--- config.mk ---
export PLATFORM = asap7
export DESIGN_NAME = memory_access_stage
export DESIGN_NICKNAME = d
export VERILOG_FILES = /design/src/rtl/memory_access_stage_pkg.sv /design/src/rtl/memory_access_stage_load_align.sv /design/src/rtl/memory_access_stage.sv
export SDC_FILE = /design/constraint.sdc
export NUM_CORES = 1
export LEC_CHECK = 0
export BUFFER_PORTS_ARGS = -buffer_cell BUFx2_ASAP7_75t_R
export CELL_PAD_IN_SITES_DETAIL_PLACEMENT = 1
export CELL_PAD_IN_SITES_GLOBAL_PLACEMENT = 1
export CORE_UTILIZATION = 43
export CORNER = TC
export DETAILED_ROUTE_END_ITERATION = 8
export GPL_TIMING_DRIVEN = 0
export PLACE_DENSITY_LB_ADDON = 0.12
export SYNTH_ARGS = -nofsm -noshare
export SYNTH_HDL_FRONTEND = slang
export SYNTH_HIERARCHICAL = 1
export SYNTH_MINIMUM_KEEP_SIZE = 0
export SYNTH_SLANG_ARGS = --single-unit
export TNS_END_PERCENT = 30
--- constraint.sdc ---
# times in ps, capacitances in fF
create_clock -name clk -period 435 [get_ports clk]
set_input_delay 43.5 -clock clk [delete_from_list [all_inputs] [get_ports clk]]
set_output_delay 43.5 -clock clk [all_outputs]
set_load 1 [all_outputs]
--- src/rtl/memory_access_stage_pkg.sv ---
// Shared definitions for the MEM pipeline stage.
//
// Holds the result-source and truncation encodings used by the execute stage.
// It also holds the MEM-stage state constants and the helpers that turn a
// truncation code and byte offset into an access size and a byte-lane mask.
package memory_access_stage_pkg;

  localparam int BYTE_LANES = 4;

  // resultSrc: where the writeback value comes from
  typedef enum logic {
    RESULT_ALU = 1'b0,
    RESULT_MEM = 1'b1
  } result_src_t;

  // truncSrc: access width and signedness of a memory access
  typedef enum logic [2:0] {
    TRUNC_NONE               = 3'd0,
    TRUNC_BYTE               = 3'd1,
    TRUNC_HALF_WORD          = 3'd2,
    TRUNC_WORD               = 3'd3,
    TRUNC_BYTE_UNSIGNED      = 3'd4,
    TRUNC_HALF_WORD_UNSIGNED = 3'd5
  } trunc_src_t;

  // memStageState, kept as plain constants so older tools that lack enum
  // support can still read the state register
  typedef logic [1:0] mem_stage_state_t;
  localparam mem_stage_state_t MEM_IDLE = 2'd0;
  localparam mem_stage_state_t MEM_REQ  = 2'd1;
  localparam mem_stage_state_t MEM_WAIT = 2'd2;

  typedef enum logic [1:0] {
    SIZE_BYTE = 2'd0,
    SIZE_HALF = 2'd1,
    SIZE_WORD = 2'd2
  } access_size_t;

  // NONE and any unused code behave as a full word access.
  function automatic access_size_t access_size(input logic [2:0] trunc);
    case (trunc)
      TRUNC_BYTE, TRUNC_BYTE_UNSIGNED:           access_size = SIZE_BYTE;
      TRUNC_HALF_WORD, TRUNC_HALF_WORD_UNSIGNED: access_size = SIZE_HALF;
      default:                                   access_size = SIZE_WORD;
    endcase
  endfunction

  // A half is misaligned at odd offsets. A word is misaligned at any non-zero
  // offset.
  function automatic logic is_misaligned(input logic [2:0] trunc, input logic [1:0] offset);
    case (access_size(trunc))
      SIZE_BYTE: is_misaligned = 1'b0;
      SIZE_HALF: is_misaligned = offset[0];
      default:   is_misaligned = |offset;
    endcase
  endfunction

  // Low address bits below the access size are ignored. This aligns
  // misaligned accesses down to their natural boundary.
  function automatic logic [3:0] lane_mask(input logic [2:0] trunc, input logic [1:0] offset);
    case (access_size(trunc))
      SIZE_BYTE: lane_mask = 4'b0001 << offset;
      SIZE_HALF: lane_mask = 4'b0011 << {offset[1], 1'b0};
      default:   lane_mask = 4'b1111;
    endcase
  endfunction

endpackage

--- src/rtl/memory_access_stage_load_align.sv ---
// load_align_extend: combinational load-data extraction.
//
// Selects the addressed byte or half-word from a full memory word. It then
// sign- or zero-extends that value according to the truncation code. A word
// access, or NONE, returns the word unchanged.
//
// Ports:
//   rdata   in  XLEN  word returned by data memory
//   offset  in  2     byte offset of the access (addr[1:0])
//   trunc   in  3     truncSrc code of the load
//   value   out XLEN  extended load result
module load_align_extend
  import memory_access_stage_pkg::*;
#(
  parameter int XLEN = 32
) (
  input  logic [XLEN-1:0] rdata,
  input  logic [1:0]      offset,
  input  logic [2:0]      trunc,
  output logic [XLEN-1:0] value
);

  logic [7:0]  byte_val;
  logic [15:0] half_val;

  // A half-word always comes from lanes 0-1 or 2-3. Because of this, only
  // offset[1] selects it, and an odd offset falls back to the aligned half.
  always_comb begin
    byte_val = rdata[{offset, 3'b000} +: 8];
    half_val = rdata[{offset[1], 4'b0000} +: 16];
    case (trunc)
      TRUNC_BYTE:               value = {{(XLEN-8){byte_val[7]}}, byte_val};
      TRUNC_BYTE_UNSIGNED:      value = {{(XLEN-8){1'b0}}, byte_val};
      TRUNC_HALF_WORD:          value = {{(XLEN-16){half_val[15]}}, half_val};
      TRUNC_HALF_WORD_UNSIGNED: value = {{(XLEN-16){1'b0}}, half_val};
      default:                  value = rdata;
    endcase
  end

endmodule

--- src/rtl/memory_access_stage.sv ---
// memory_access_stage: MEM pipeline stage between execute and writeback.
//
// Non-memory instructions pass their ALU result to writeback one cycle after
// they are accepted. Loads and stores issue one request on the data-memory
// valid/ready channel. A load then waits for dmem_resp_valid. While a
// transaction is outstanding, ex_ready is low.
//
// Optional feature: define MEM_MISALIGN_TRAP_EN to add wb_misaligned. With it,
// a misaligned access reports a fault instead of being silently aligned.
//
// Ports:
//   clk, reset              clock, asynchronous active-high reset
//   ex_valid / ex_ready     instruction handshake from execute
//   ex_alu_result           ALU result or effective address
//   ex_store_data           rs2 value for stores
//   ex_mem_write            instruction is a store
//   ex_result_src           0 = ALU result, 1 = load
//   ex_trunc_src            access width and signedness
//   ex_rd, ex_reg_write     destination register and its write enable
//   dmem_req_valid/_ready   request handshake to data memory
//   dmem_addr/we/be/wdata   word address, write flag, byte enables, lane data
//   dmem_resp_valid/rdata   load response
//   wb_valid                one-cycle pulse carrying a result to writeback
//   wb_result, wb_rd        writeback value and destination register
//   wb_reg_write            register file write enable
//   wb_misaligned           fault flag (only with MEM_MISALIGN_TRAP_EN)
module memory_access_stage
  import memory_access_stage_pkg::*;
#(
  parameter int XLEN       = 32,
  parameter int REG_ADDR_W = 5
) (
  input  logic                  clk,
  input  logic                  reset,
  input  logic                  ex_valid,
  output logic                  ex_ready,
  input  logic [XLEN-1:0]       ex_alu_result,
  input  logic [XLEN-1:0]       ex_store_data,
  input  logic                  ex_mem_write,
  input  logic                  ex_result_src,
  input  logic [2:0]            ex_trunc_src,
  input  logic [REG_ADDR_W-1:0] ex_rd,
  input  logic                  ex_reg_write,
  output logic                  dmem_req_valid,
  input  logic                  dmem_req_ready,
  output logic [XLEN-1:0]       dmem_addr,
  output logic                  dmem_we,
  output logic [3:0]            dmem_be,
  output logic [XLEN-1:0]       dmem_wdata,
  input  logic                  dmem_resp_valid,
  input  logic [XLEN-1:0]       dmem_rdata,
  output logic                  wb_valid,
  output logic [XLEN-1:0]       wb_result,
  output logic [REG_ADDR_W-1:0] wb_rd,
  output logic                  wb_reg_write
`ifdef MEM_MISALIGN_TRAP_EN
  ,
  output logic                  wb_misaligned
`endif
);

  mem_stage_state_t      state;
  logic                  accept;
  logic                  is_mem_op;
  logic [1:0]            offset;
  logic [3:0]            store_be;
  logic [XLEN-1:0]       store_wdata;
  logic [XLEN-1:0]       load_value;
  logic [REG_ADDR_W-1:0] cap_rd;
  logic                  cap_reg_write;
  logic [2:0]            cap_trunc;
  logic [1:0]            cap_offset;
`ifdef MEM_MISALIGN_TRAP_EN
  logic                  misaligned;
`endif

  assign ex_ready  = (state == MEM_IDLE);
  assign accept    = ex_valid & ex_ready;
  assign is_mem_op = ex_mem_write | (ex_result_src == RESULT_MEM);
  assign offset    = ex_alu_result[1:0];

`ifdef MEM_MISALIGN_TRAP_EN
  assign misaligned = is_mem_op & is_misaligned(ex_trunc_src, offset);
`endif

  // Store data is replicated across every lane of its width. Because of
  // this, memory only needs to honour dmem_be and never shift the data.
  always_comb begin
    store_be = lane_mask(ex_trunc_src, offset);
    case (access_size(ex_trunc_src))
      SIZE_BYTE: store_wdata = {BYTE_LANES{ex_store_data[7:0]}};
      SIZE_HALF: store_wdata = {(BYTE_LANES/2){ex_store_data[15:0]}};
      default:   store_wdata = ex_store_data;
    endcase
  end

  // The response word is decoded using the offset and truncation captured
  // when the load was accepted.
  load_align_extend #(
    .XLEN (XLEN)
  ) u_load_align (
    .rdata  (dmem_rdata),
    .offset (cap_offset),
    .trunc  (cap_trunc),
    .value  (load_value)
  );

  // Control FSM and output registers:
  //   IDLE -> REQ  when a load or store is accepted
  //   REQ  -> IDLE when a store handshakes
  //   REQ  -> WAIT when a load handshakes
  //   WAIT -> IDLE when the response arrives
  // dmem_resp_valid is looked at only in WAIT. A stray response in any other
  // state is dropped.
  always_ff @(posedge clk or posedge reset) begin
    if (reset) begin
      state          <= MEM_IDLE;
      dmem_req_valid <= 1'b0;
      dmem_addr      <= '0;
      dmem_we        <= 1'b0;
      dmem_be        <= '0;
      dmem_wdata     <= '0;
      wb_valid       <= 1'b0;
      wb_result      <= '0;
      wb_rd          <= '0;
      wb_reg_write   <= 1'b0;
      cap_rd         <= '0;
      cap_reg_write  <= 1'b0;
      cap_trunc      <= '0;
      cap_offset     <= '0;
`ifdef MEM_MISALIGN_TRAP_EN
      wb_misaligned  <= 1'b0;
`endif
    end else begin
      wb_valid <= 1'b0;
`ifdef MEM_MISALIGN_TRAP_EN
      wb_misaligned <= 1'b0;
`endif
      case (state)
        MEM_IDLE: begin
          if (accept) begin
            cap_rd        <= ex_rd;
            cap_reg_write <= ex_reg_write;
            cap_trunc     <= ex_trunc_src;
            cap_offset    <= offset;
            if (!is_mem_op) begin
              wb_valid     <= 1'b1;
              wb_result    <= ex_alu_result;
              wb_rd        <= ex_rd;
              wb_reg_write <= ex_reg_write;
            end
`ifdef MEM_MISALIGN_TRAP_EN
            else if (misaligned) begin
              wb_valid      <= 1'b1;
              wb_result     <= ex_alu_result;
              wb_rd         <= ex_rd;
              wb_reg_write  <= 1'b0;
              wb_misaligned <= 1'b1;
            end
`endif
            else begin
              state          <= MEM_REQ;
              dmem_req_valid <= 1'b1;
              dmem_addr      <= {ex_alu_result[XLEN-1:2], 2'b00};
              dmem_we        <= ex_mem_write;
              dmem_be        <= store_be;
              dmem_wdata     <= ex_mem_write ? store_wdata : '0;
            end
          end
        end
        MEM_REQ: begin
          if (dmem_req_valid && dmem_req_ready) begin
            dmem_req_valid <= 1'b0;
            if (dmem_we) begin
              wb_valid     <= 1'b1;
              wb_rd        <= cap_rd;
              wb_reg_write <= 1'b0;
              state        <= MEM_IDLE;
            end else begin
              state <= MEM_WAIT;
            end
          end
        end
        MEM_WAIT: begin
          if (dmem_resp_valid) begin
            wb_valid     <= 1'b1;
            wb_result    <= load_value;
            wb_rd        <= cap_rd;
            wb_reg_write <= cap_reg_write;
            state        <= MEM_IDLE;
          end
        end
        default: begin
          state          <= MEM_IDLE;
          dmem_req_valid <= 1'b0;
        end
      endcase
    end
  end

endmodule

* After elaboration in Yosys (flattened, before gate mapping)
Index checks and enable logic that the tools add are counted.
Operators by class: equality and inequality tests 17, shift-type cells 4, muxes and demuxes 37, bitwise gates (word level) 3, reduce and logical (&&, ||, !) cells 13
Operators with widths (count):
- two-way mux 32 bit | 4
- case mux 32 bit (2 select lines) | 2
- case mux 32 bit (4 select lines) | 1
- variable part select 32 x 6 -> 16 bit | 1
- variable part select 32 x 6 -> 8 bit | 1
- two-way mux 5 bit | 5
- case mux 5 bit (3 select lines) | 1
- two-way mux 1 bit | 13
- equality test 3 bit (second input constant) | 4
- AND reduction 4 bit | 3
- two-way mux 2 bit | 5
- case mux 1 bit (3 select lines) | 3
- inequality test 2 bit (second input constant) | 4
- case mux 4 bit (2 select lines) | 1
- equality test 3 x 1 -> 1 bit (second input constant) | 2
- equality test 3 x 2 -> 1 bit (second input constant) | 2
- case mux 2 bit (3 select lines) | 1
- AND reduction 6 bit | 1
- equality test 2 x 1 -> 1 bit (second input constant) | 2
- zero test 2 bit | 2
- inequality test 2 x 1 -> 1 bit (second input constant) | 2
- case mux 2 bit (2 select lines) | 1
- OR reduction 2 bit | 2
- << shifter 1 x 2 -> 4 bit (first input constant) | 1
- other kinds (10) | 10
Word-level totals: register bits after elaboration 120, input port bits 112, output and inout port bits 110, word-level logic and storage cells 88

* Logic depth before layout (Yosys ltp)
Gate-level depths: netlist (run 1).
depth in word-level cells 6, depth in mapped cells 10, gate-level depth less buffers 8

* Hierarchy
Netlist (run 1), hierarchy kept.
Modules (own cells, without submodules):
- memory_access_stage | times used 1, cells each 705, area an instance 97.234 um2, seq. area each 45.490 um2
- load_align_extend | times used 1, cells each 101, area an instance 11.649 um2, seq. area each 0.000 um2

* Least setup slack after synthesis (run 1)
Ideal clock, no wire load.
kind register to register, from reg cap_offset[1], to reg wb_result[11], library setup time 8.4 ps, arrival time 308.8 ps, data required time 426.6 ps, setup slack 117.9 ps, stages on the path, launching flop included 11, path buffers 2, period minus slack after synthesis 317.1 ps, cell sequence DFFASRHQNx1 INVx1 BUFx6f AND2x4 AO21x2 OA211x2 BUFx6f AO221x2 AND3x1 AO21x1 OA21x2
Between the ends: longest elaborated chain between the ends 4, elaborated cells between the ends (all ways) 5, classes of those cells shift: 2; mux: 3
RTL lines:
- start, declared | line memory_access_stage.sv:72 | logic [1:0] cap_offset;
- start signal, assigned | line memory_access_stage.sv:145 | cap_offset <= offset;
- variable part select 32 x 6 -> 16 bit or variable part select 32 x 6 -> 8 bit (tied branches) | line memory_access_stage_load_align.sv:30, memory_access_stage_load_align.sv:29
- case mux 32 bit (4 select lines) (*) | line memory_access_stage_load_align.sv:31 | case (trunc)
- via load_value[11] | line memory_access_stage.sv:68 | logic [XLEN-1:0] load_value;
- two-way mux 32 bit (*) | line memory_access_stage.sv:185 | if (dmem_resp_valid) begin
- case mux 32 bit (2 select lines) (*) | line memory_access_stage.sv:139 | case (state)
- end signal, assigned | line memory_access_stage.sv:148 | wb_result <= ex_alu_result;
- end signal, assigned | line memory_access_stage.sv:187 | wb_result <= load_value;
- end, declared | line memory_access_stage.sv:53 | output logic [XLEN-1:0] wb_result,
The timed path passes the listed nets; every way through them passes the cells marked *. The select of a mux whose other input is x is not followed. A chain may end at the register's enable or synchronous reset.

* Final worst setup path (run 1)
from reg cap_offset[1], to reg wb_result[27]
The elaborated chain is that of the path after synthesis.

==> summary.txt, run 1 <==
Pwr
  • PD cells: approximately 15000 mW/mm²
  • Total chip power: 2.10 mW
  • Peak supply drop: between 4000 and 5000 µV
  • Pleak: between 100 and 150 nW

Critical path
  • WP data required: approximately 500 ps
  • Critical path's top delay family: compound AO/OA/AOI/OAI gates
  • Critical R2R Capture: wb_result[27]
  • R2R setup slack: roughly 87 ps
  • Crit end category: register
  • Reg2reg path depth: 9
  • Reg-to-Reg Start: cap_offset[1]
  • Crit-path cells: INVx1 > INVx1 > AO21x2 > OA211x2 > BUFx6f > AO221x2 > AND3x1 > AO21x1 > OA21x2
  • Most used cell, CP: INVx1
  • Crit start category: register
  • Critical path depth in cells: 9
  • Slowest stage cell, crit path: DFFASRHQNx1
  • CP bufs+invs: 3
  • Crit path kind: register to register
  • Crit path largest cell delay: 63 ps
  • Critical Path Fanout Max: 10
  • Crit path DAT: roughly 420 ps

Global routing
  • Largest net degree at the start of global routing: 48
  • Vias in the first global route: around 8800
  • Global-route wire length before repair: 4.66 mm
  • All-Layer GR Usage: 11.5%
  • Total gr overflow: 0

Drt
  • Post-DRT Antenna Nets: 0
  • Vias after detailed routing: slightly above 9000
  • Via density per instance: between 6 and 7
  • DRC Markers: 0
  • DRT M2 WL: between 1 and 1.5 mm
  • Pre-Repair DR Iteration Count: 4
  • M4 wire length: roughly 310 µm
  • DRT iter0 DRCs: 241
  • Total Wirelength: around 3.2 mm
  • M3 Wirelength: roughly 1.6 mm
  • DR WL/cell: about 2.4 µm

Clocking
  • Worst-Skew Late Latency: 84 ps
  • Clk sinks: 120
  • CTS tree: built
  • Cts bufs inserted: 17
  • Maximum level of the CTS H-tree: 4
  • Setup Buffers After CTS: 0
  • Root Driver: BUFx4
  • Clk slew on worst S/H paths: roughly 18 ps
  • Max Buffers Root-to-Sink: 2

Worst hold path
  • Hold depth: 3
  • Hold worst-path end: wb_result[5]
  • Min-delay src: ex_alu_result[5]
  • Hold crit path type: input pin to register

Placement
  • Post-DP HPWL: ~2.4 mm
  • Place WS: roughly 94 ps
  • Final RePlAce weighted congestion: approximately 0.58
  • I/O Buffers: 218
  • Placed cells: around 1300

Floorplan
  • Die area: about 320 µm²
  • Die Span X: around 18 µm
  • Initial Utilization: a little over two fifths
  • FP Rows: 58
  • Die height: roughly 18 µm
  • Core area: 249 µm²
  • Total I/O pin count: between 200 and 250

STA
  • Worst relative slew slack: between 60% and 70%
  • Fmax: about 2.9 GHz
  • Hold Fails Final Rpt: 0
  • Worst Clk Skew: approximately 5.5 ps
  • Final setup viols: 0
  • Min Tclk post-route: 348 ps
  • Post-route setup slack: 87.0 ps
  • Final Max Tran Viols: 0
  • Worst-margin pin slew: between 100 and 150 ps
  • RSZ-0062 raised after global routing: false
  • Period Utilization, post-route: around four fifths
  • Minimum hold slack: 1.26 ps

Yosys
  • Synth top area share: approximately two fifths
  • Synth area leader: DFFASRHQNx1
  • Post-synth ARST share: 100%
  • YS warnings: 33
  • Sequential share of the synthesized area: 41.8%
  • Flops & latches, synth: 120
  • Synth Flop Type: DFFASRHQNx1
  • Synth area leaders: DFFASRHQNx1 (42%), AO21x1 (8.4%), OA21x2 (8.2%), INVx1 (5.6%), AND3x1 (4.3%)
  • Mapped Area: 109 µm²
  • Gate Count Post-Synth: 806
  • Avg Cell Area, Syn: between 0.1 and 0.15 µm²
  • Unique masters post-synth: 40

Finish
  • Share of layout cells above drive strength 1: approximately 47%
  • Post-route insts no fill: ~1300
  • Most frequent cells in the layout: BUFx2 (312), INVx1 (139), DFFASRHQNx1 (120), TIEHIx1 (120), AO21x1 (104)
  • Area Growth Syn to Fin: 31.9%
  • Nets: about 1300
  • Most common cell after layout, fill and taps aside: BUFx2
  • Antenna diode count: 0

Flow run
  • Max-Cap Viols: 0

Status
  • Status: completed
worst max-delay path by stage:
stage / startpoint / end / slack, ps
2_1_floorplan: reset / cap_offset[0] / 70
3_3_place_gp: reset / dmem_addr[19] / -45
3_5_place_dp: cap_offset[1] / wb_result[27] / 94
4_1_cts: cap_offset[1] / wb_result[27] / 91
5_1_grt: cap_trunc[1] / wb_result[28] / 79
6_report: cap_offset[1] / wb_result[27] / 87
cell type report:
cell class,count,area [µm²]
fill,1948,105
multi-input combinational,480,51.0
sequential,120,45.5
timing repair buffer,269,20.2
inverter,141,6.24
buffer,63,6.09
tie,122,5.34
clock buffer,19,3.65
tap,116,3.38
clock inverter,13,2.19
Yosys cell counts (9+ instances only):
cell type / count
DFFASRHQNx1: 120
NOR2x1: 13
NAND2x1: 36
AND3x1: 54
AO221x1: 14
OA21x2: 88
BUFx6f: 9
INVx1: 140
AO21x2: 15
AO221x2: 26
AO21x1: 104
OA211x2: 19
AND2x2: 21
BUFx2: 44
OR3x1: 31
tightest hold or removal path, cell delays in order:
cell and delay (ps):
BUFx2 16, AO21x1 19, OA21x2 23
metrics by stage:
stage / util (%) / setup TNS, ps / area, µm²
4_1_cts: 56.9 / 0 / 142
2_1_floorplan: - / 0 / 114
3_5_place_dp: 54.0 / 0 / 134
5_1_grt: 57.8 / 0 / 144
6_report: 57.8 / 0 / 144
3_3_place_gp: 53.7 / -4742 / 133
power by group:
group / internal (mW) / switching [mW]
combinational: 0.592 / 0.535
clock: 0.191 / 0.164
sequential: 0.561 / 0.0596
total: 1.34 / 0.758
sequential cells by signal, summed over array words and instances (netlist names), 2 cells and up:
name and flops:
cap_offset 2, cap_rd 5, cap_trunc 3, dmem_addr 30, dmem_be 4, dmem_wdata 32
state 2, wb_rd 5, wb_result 32
layer usage:
metal | GRT usage (%) | up-vias | part of all wire, %
M7 | 0 | - | 0
M6 | 0 | 0 | 0
M5 | 3.18 | 2 | 3.7
M4 | 3.98 | 121 | 9.9
M3 | 24.2 | 606 | 51
M2 | 24.5 | 5125 | 36
M1 | - | 3468 | -
kinds of logic (layout without fill, tap and decap cells):
group / Yosys count / count (layout) / synth area share (%)
AOI/OAI and AO/OA: 301 / 301 / 31.0
buffers and inverters: 204 / 505 / 11.3
and+or+nand+nor: 172 / 172 / 14.9
DFF: 120 / 120 / 41.8
xor gates and xnor gates: 6 / 6 / 0.884
other: 2 / 122 / 0.0803
adders and majority gates: 1 / 1 / 0.121
what timing repair did:
action | CTS | global route
hold endpoints to repair | 55 | 37
setup endpoints to repair | 0 | 0
resized for setup | 0 | 0
hold buffers | 21 | 28
(Power assumes the default switching activity.)
==> inputs of run 2 (changes only) <==
--- a/config.mk
+++ b/config.mk
@@ -8,7 +8,7 @@
 export BUFFER_PORTS_ARGS = -buffer_cell BUFx2_ASAP7_75t_R
 export CELL_PAD_IN_SITES_DETAIL_PLACEMENT = 1
 export CELL_PAD_IN_SITES_GLOBAL_PLACEMENT = 1
-export CORE_UTILIZATION = 43
+export CORE_UTILIZATION = 38
 export CORNER = TC
 export DETAILED_ROUTE_END_ITERATION = 8
 export GPL_TIMING_DRIVEN = 0
==> constraint.sdc (replaced) <==
# times in ps, capacitances in fF
create_clock -name clk -period 290 [get_ports clk]
set_input_delay 29 -clock clk [delete_from_list [all_inputs] [get_ports clk]]
set_output_delay 29 -clock clk [all_outputs]
set_load 1 [all_outputs]
==> run 2 against run 1 <==
  * The flow now finishes with violations (negative setup slack)
  * Critical path depth rose by 1
  * Non-clock buffer count rose by 81
  * Sequential cell count did not move
  * Clock skew fell by 0.73 ps
  * Routed wire length rose by 5.4%
  * Cell area rose by 4.3%
  * Count of clock-buffer cells in the layout rose by 1
  * Core utilization fell by 4.7 points
  * Critical endpoint is now wb_result[28]
==> summary.txt, run 2 (synthesis results as in run 1) <==
Placement
  • I/O Buffers: 218 (unchanged)
  • Area post-placement: 135 µm² (+0.26%)
  • Placed cells: 1270 (+0.63%)
  • Post-DP HPWL: 2.47 mm (+2.0%)
  • Final RePlAce weighted congestion: 0.582 (-0.12%)

Finish
  • Post-route insts no fill: 1432 (+6.6%)
  • Share of layout cells above drive strength 1: 50.5% (+3.9 points)
  • Antenna diode count: 0 (unchanged)
  • Nets: 1407 (+6.1%)
  • Area Growth Syn to Fin: 37.6%
  • Most frequent cells in the layout: BUFx2 (380), INVx1 (134), DFFASRHQNx1 (120), TIEHIx1 (120), AO21x1 (103)
  • Fill cell count: 2143 (+10%)
  • Finished Cell Area: 150 µm² (+4.3%)
  • Reg area: 45.5 µm² (unchanged)
  • Top Registers: dmem_wdata: 32 flops, wb_result: 32 flops, dmem_addr: 30 flops
  • Combined area of the multi-input logic cells: 51.2 µm² (+0.40%)
  • Most common cell after layout, fill and taps aside: BUFx2

STA
  • Worst relative slew slack: 65.9% (+0.067 points)
  • RSZ-0062 raised after global routing: true
  • Fmax: 3.10 GHz (+8.0%)
  • Hold Fails Final Rpt: 0 (unchanged)
  • Min Tclk post-route: 322 ps (-25.9 ps)
  • Final setup viols: 32 (+32)
  • Post-route setup slack: -32.1 ps (-119 ps)
  • Period Utilization, post-route: 111% (+31 points)
  • Worst Clk Skew: 4.75 ps (-0.725 ps)
  • Final Max Tran Viols: 0 (unchanged)
  • Worst-margin pin slew: 109 ps (-0.213 ps)

Floorplan
  • Die area: 358 µm² (+12%)
  • FP Rows: 62 (+6.9%)
  • Die height: 18.9 µm (+5.7%)
  • Die Span X: 18.9 µm (+5.7%)
  • Total I/O pin count: 222 (unchanged)
  • Initial Utilization: 38.6% (-5.2 points)
  • Core area: 282 µm² (+13%)

Pwr
  • PD cells: 21700 mW/mm² (+48%)
  • Internal power: 2.10 mW (+56%)
  • Power share of the combinational group: 54.8% (+1.2 points)
  • Psw: 1.15 mW (+52%)
  • Switching Share: 35.4% (-0.63 points)
  • Pleak: 113 nW (+7.5%)
  • Clock power share: 16.5% (-0.4 points)
  • Flop pwr share: 28.6% (-0.9 points)
  • Peak supply drop: 6640 µV (+48%)

Global routing
  • Total gr overflow: 0 (unchanged)
  • Vias in the first global route: 9141 (+4.1%)
  • Global-route wire length before repair: 5.03 mm (+8.0%)
  • Largest net degree at the start of global routing: 52 (+8.3%)
  • All-Layer GR Usage: 11.2% (-0.22 points)

Clocking
  • Root Driver: BUFx4
  • Clk sinks: 120 (unchanged)
  • Clk slew on worst S/H paths: 15 ps (-3 ps)
  • Max Buffers Root-to-Sink: 2 (unchanged)
  • Cts bufs inserted: 17 (unchanged)
  • Worst-Skew Late Latency: 85 ps (about the same)
  • Maximum level of the CTS H-tree: 4 (unchanged)
  • CTS tree: built

Critical path
  • Crit path DAT: 399 ps (-25 ps)
  • R2R setup slack: -32 ps (-119 ps)
  • Reg2reg path depth: 10 (+1)
  • WP data required: 367 ps (-144 ps)
  • Crit path kind: register to register
  • Critical Path Fanout Max: 5 (-5)
  • Critical R2R Capture: wb_result[28]
  • Reg-to-Reg Start: cap_offset[1]
  • Crit start category: register
  • Crit end category: register

Status
  • Status: finished, violations left
  • Failing checks: negative setup slack

Drt
  • M3 Wirelength: 1.65 mm (+2.6%)
  • Post-DRT Antenna Nets: 0 (unchanged)
  • Vias after detailed routing: 9628 (+3.3%)
  • DRT M2 WL: 1.27 mm (+13%)
  • DRC Markers: 0 (unchanged)
  • Max Used Layer: M5
  • DR WL/cell: 2.33 µm (-1.1%)
  • Total Wirelength: 3.33 mm (+5.4%)
  • Pre-Repair DR Iteration Count: 4 (unchanged)
  • Via density per instance: 6.72 (-3.1%)
  • DRT iter0 DRCs: 276 (+15%)
  • M4 wire length: 272 µm (-13%)

Worst hold path
  • Hold crit path type: input pin to register
  • Hold depth: 4 (+1)
  • Hold worst-path end: wb_result[22]
  • Min-delay src: ex_alu_result[22]

Flow run
  • Max-Cap Viols: 0 (unchanged)
[run 2: power groups by stage]
stage	logic, mW	registers [mW]	clock network [mW]
finish	1.78	0.932	0.538
global route	1.87	0.944	0.561
CTS	1.79	0.933	0.542
detailed placement	1.68	0.944	0
global placement	1.67	0.941	0
floorplan	1.24	0.933	0
[run 2: final cells by class]
type	count	area share, %
Multi-Input combinational cell	480	34.2
Sequential cell	120	30.4
Timing Repair Buffer	350	17.6
Buffer	63	4.21
Inverter	141	4.21
Tie cell	122	3.56
Clock buffer	20	2.64
Tap cell	124	2.41
Clock inverter	12	0.740
[run 2: worst max-delay path by stage]
stage	start	endpoint	slack, ps	depth (start not counted)
3_5_place_dp	cap_offset[1]	wb_result[28]	-55	9
4_1_cts	cap_offset[1]	wb_result[28]	-28	10
6_report	cap_offset[1]	wb_result[28]	-32	10
2_1_floorplan	cap_offset[1]	wb_result[11]	-27	10
5_1_grt	cap_offset[1]	wb_result[28]	-39	10
3_3_place_gp	cap_offset[1]	wb_result[28]	-52	9
[run 2: per-layer routing]
| metal | global-route usage (%) | vias to the layer above |
|---|---|---|
| M7 | 0 | - |
| M6 | 0 | 0 |
| M5 | 3.70 | 0 |
| M4 | 3.21 | 127 |
| M3 | 22.9 | 559 |
| M2 | 25.1 | 5312 |
| M1 | - | 3630 |
[run 2: timing repair]
| action | in CTS | in global routing |
|---|---|---|
| endpoints found under the setup margin | 32 | 32 |
| pin swaps | 2 | 1 |
| resized for setup | 21 | 0 |
| setup buffers | 7 | 0 |
| gates cloned | 2 | 0 |
| hold buffers | 108 | 13 |
| endpoints found under the hold margin | 136 | 18 |
[run 2: worst max-delay path: stages (launching register included)]
cell and delay [ps]:
DFFASRHQNx1 63, INVx2 14, BUFx6f 21, AND2x4 18, AO211x2 23, OA211x2 46
BUFx6f 25, AO221x2 35, AND3x1 19, AO21x1 23, OA21x2 25
[run 2: through the flow]
step,power [mW],utilization [%],TNS [ps],setup WS [ps],hold WS [ps]
6_report,3.25,53.1,-746,-32.1,4.92
5_1_grt,3.38,53.1,-990,-38.5,-0.200
4_1_cts,3.26,52.8,-650,-28.1,0.225
3_5_place_dp,2.62,47.7,-1373,-54.7,43.6
3_3_place_gp,2.61,47.4,-1303,-51.9,43.7
2_1_floorplan,2.18,-,-586,-27.1,25.4
==> inputs of run 3 (changes only) <==
--- a/config.mk
+++ b/config.mk
@@ -8,11 +8,13 @@
 export BUFFER_PORTS_ARGS = -buffer_cell BUFx2_ASAP7_75t_R
 export CELL_PAD_IN_SITES_DETAIL_PLACEMENT = 1
 export CELL_PAD_IN_SITES_GLOBAL_PLACEMENT = 1
-export CORE_UTILIZATION = 38
+export CORE_MARGIN = 1
+export CORE_UTILIZATION = 43
 export CORNER = TC
 export DETAILED_ROUTE_END_ITERATION = 8
 export GPL_TIMING_DRIVEN = 0
 export PLACE_DENSITY_LB_ADDON = 0.12
+export SLEW_MARGIN = 20
 export SYNTH_ARGS = -nofsm -noshare
 export SYNTH_HDL_FRONTEND = slang
 export SYNTH_HIERARCHICAL = 1
==> constraint.sdc (replaced) <==
# times in ps, capacitances in fF
create_clock -name clk -period 340 [get_ports clk]
set_input_delay 34 -clock clk [delete_from_list [all_inputs] [get_ports clk]]
set_output_delay 34 -clock clk [all_outputs]
set_load 1 [all_outputs]
==> run 3 against run 2 <==
  * Critical path type unchanged
  * Clock skew rose by 1.0 ps
  * The flow now finishes without violations
  * First-iteration DRC count up 19%
  * Combinational power shrank 17%
  * Core utilization is 5.7 points higher
==> summary.txt, run 3 (synthesis results as in run 1) <==
Clocking
  • Max Buffers Root-to-Sink: 2 (unchanged)
  • Maximum level of the CTS H-tree: 4 (unchanged)
  • Clk sinks: 120 (unchanged)
  • Cts bufs inserted: 17 (unchanged)
  • Clk slew on worst S/H paths: 16 ps (about the same)
  • Root Driver: BUFx4
  • Worst-Skew Late Latency: 84 ps (about the same)
  • CTS tree: built

Floorplan
  • Core area: 249 µm² (-12%)
  • Initial Utilization: 43.8% (+5.2 points)
  • Die area: 321 µm² (-10%)
  • Die height: 17.9 µm (-5.4%)
  • Total I/O pin count: 222 (unchanged)
  • FP Rows: 58 (-6.5%)
  • Die Span X: 17.9 µm (-5.4%)

Pwr
  • Peak supply drop: 6430 µV (-3.2%)
  • Total chip power: 2.72 mW (-16%)
  • Pleak: 108 nW (-4.0%)
  • PD cells: 18600 mW/mm² (-14%)

Critical path
  • Crit path DAT: 405 ps (+6 ps)
  • R2R setup slack: 11 ps (+43 ps)
  • Critical Path Fanout Max: 10 (+5)
  • Worst setup endpoint: wb_result[27]
  • Reg-to-Reg Start: cap_offset[1]
  • Crit start category: register
  • Crit path kind: register to register
  • WP data required: 416 ps (+49 ps)
  • Crit end category: register
  • Reg2reg path depth: 10 (unchanged)
  • Critical R2R Capture: wb_result[27]
  • Crit. Startpoint: cap_offset[1]

STA
  • Post-route setup slack: 11.3 ps (+43.3 ps)
  • Hold Fails Final Rpt: 0 (unchanged)
  • Min Tclk post-route: 329 ps (+6.66 ps)
  • Period Utilization, post-route: 96.7% (-14 points)
  • Final setup viols: 0 (-100%)
  • Worst relative slew slack: 72.8% (+6.9 points)
  • Worst-margin pin slew: 87.1 ps (-22.1 ps)
  • Fmax: 3.04 GHz (-2.0%)
  • Final Max Tran Viols: 0 (unchanged)
  • Worst Clk Skew: 5.77 ps (+1.02 ps)
  • RSZ-0062 raised after global routing: false

Placement
  • Final RePlAce weighted congestion: 0.585 (+0.62%)
  • Area post-placement: 134 µm² (-0.17%)
  • Post-DP HPWL: 2.41 mm (-2.2%)
  • Placed cells: 1262 (-0.63%)
  • Place WS: -1.21 ps (+53.5 ps)
  • I/O Buffers: 218 (unchanged)

Drt
  • Pre-Repair DR Iteration Count: 4 (unchanged)
  • DRT iter0 DRCs: 329 (+19%)
  • DRC Markers: 0 (unchanged)
  • Post-DRT Antenna Nets: 0 (unchanged)
  • Vias after detailed routing: 9574 (-0.56%)
  • DR WL/cell: 2.35 µm (+1.2%)
  • Via density per instance: 6.94 (+3.2%)
  • Total Wirelength: 3.25 mm (-2.4%)

Global routing
  • Largest net degree at the start of global routing: 48 (-7.7%)
  • Vias in the first global route: 9176 (+0.38%)
  • All-Layer GR Usage: 12.2% (+0.92 points)
  • Total gr overflow: 0 (unchanged)
  • Global-route wire length before repair: 4.95 mm (-1.6%)

Finish
  • Reg area: 45.5 µm² (unchanged)
  • Fill cell count: 1960 (-8.5%)
  • Top Registers: dmem_wdata: 32 flops, wb_result: 32 flops, dmem_addr: 30 flops
  • Most frequent cells in the layout: BUFx2 (345), INVx1 (135), DFFASRHQNx1 (120), TIEHIx1 (120), AO21x1 (103)
  • Finished Cell Area: 146 µm² (-2.4%)
  • Share of layout cells above drive strength 1: 48.5% (-2.0 points)
  • Combined area of the multi-input logic cells: 51.0 µm² (-0.37%)
  • Post-route insts no fill: 1380 (-3.6%)
  • Antenna diode count: 0 (unchanged)
  • Most common cell after layout, fill and taps aside: BUFx2
  • Area Growth Syn to Fin: 34.3%
  • Nets: 1363 (-3.1%)

Flow run
  • Max-Cap Viols: 0 (unchanged)

Status
  • Status: completed

Worst hold path
  • Hold crit path type: input pin to register
[run 3: worst min path at each step]
stage	start	to	slack [ps]	cells past startpoint
6_report	ex_store_data[23]	dmem_wdata[23]	4	4
5_1_grt	ex_store_data[20]	dmem_wdata[20]	0.05	4
4_1_cts	ex_alu_result[0]	cap_offset[0]	0.2	3
3_5_place_dp	dmem_resp_valid	state[1]	51	2
3_3_place_gp	dmem_resp_valid	state[1]	51	2
2_1_floorplan	dmem_resp_valid	state[1]	30	1
[run 3: metal layers]
metal	global-route usage (%)	share of wire, %	routed length (µm)
M2	26.5	36	1160
M3	25.6	51	1660
M4	3.65	9.4	305
M5	3.56	4.0	130
M6	0	0	0
M7	0	0	0
[run 3: critical path, stage by stage, from the launching register on]
cell and delay, ps:
DFFASRHQNx1 63, INVx2 14, BUFx6f 22, AND2x2 21
AO211x2 23, OA211x2 45, BUFx6f 27, AO221x2 37
AND3x1 20, AO21x1 23, OA21x2 24
[run 3: cell type report]
class / instances / share of cell area [%]
multi-input combinational: 480 / 34.9
sequential: 120 / 31.1
timing repair buffer: 306 / 15.8
inverter: 141 / 4.31
buffer: 63 / 4.17
tie: 122 / 3.65
clock buffer: 19 / 2.54
tap: 116 / 2.31
clock inverter: 13 / 1.22
[run 3: metrics by stage]
stage | TNS (ps) | util (%) | hold slack [ps]
2_1_floorplan | 0 | - | 30.4
3_3_place_gp | 0 | 53.7 | 50.6
3_5_place_dp | -1.21 | 54.0 | 50.8
4_1_cts | 0 | 58.7 | 0.232
5_1_grt | 0 | 58.8 | 0.0487
6_report | 0 | 58.8 | 4.02
[run 3: power breakdown]
group | total (mW) | internal (mW) | switching (mW)
clock network | 0.461 | 0.248 | 0.212
registers | 0.795 | 0.718 | 0.0773
logic | 1.47 | 0.774 | 0.695
[run 3: timing repair]
action	4_1_cts	5_1_grt
resized for setup	2	3
gates cloned	0	1
pin swaps	1	1
endpoints found under the hold margin	131	1
endpoints found under the setup margin	13	30
hold buffers	81	1
setup buffers	1	2
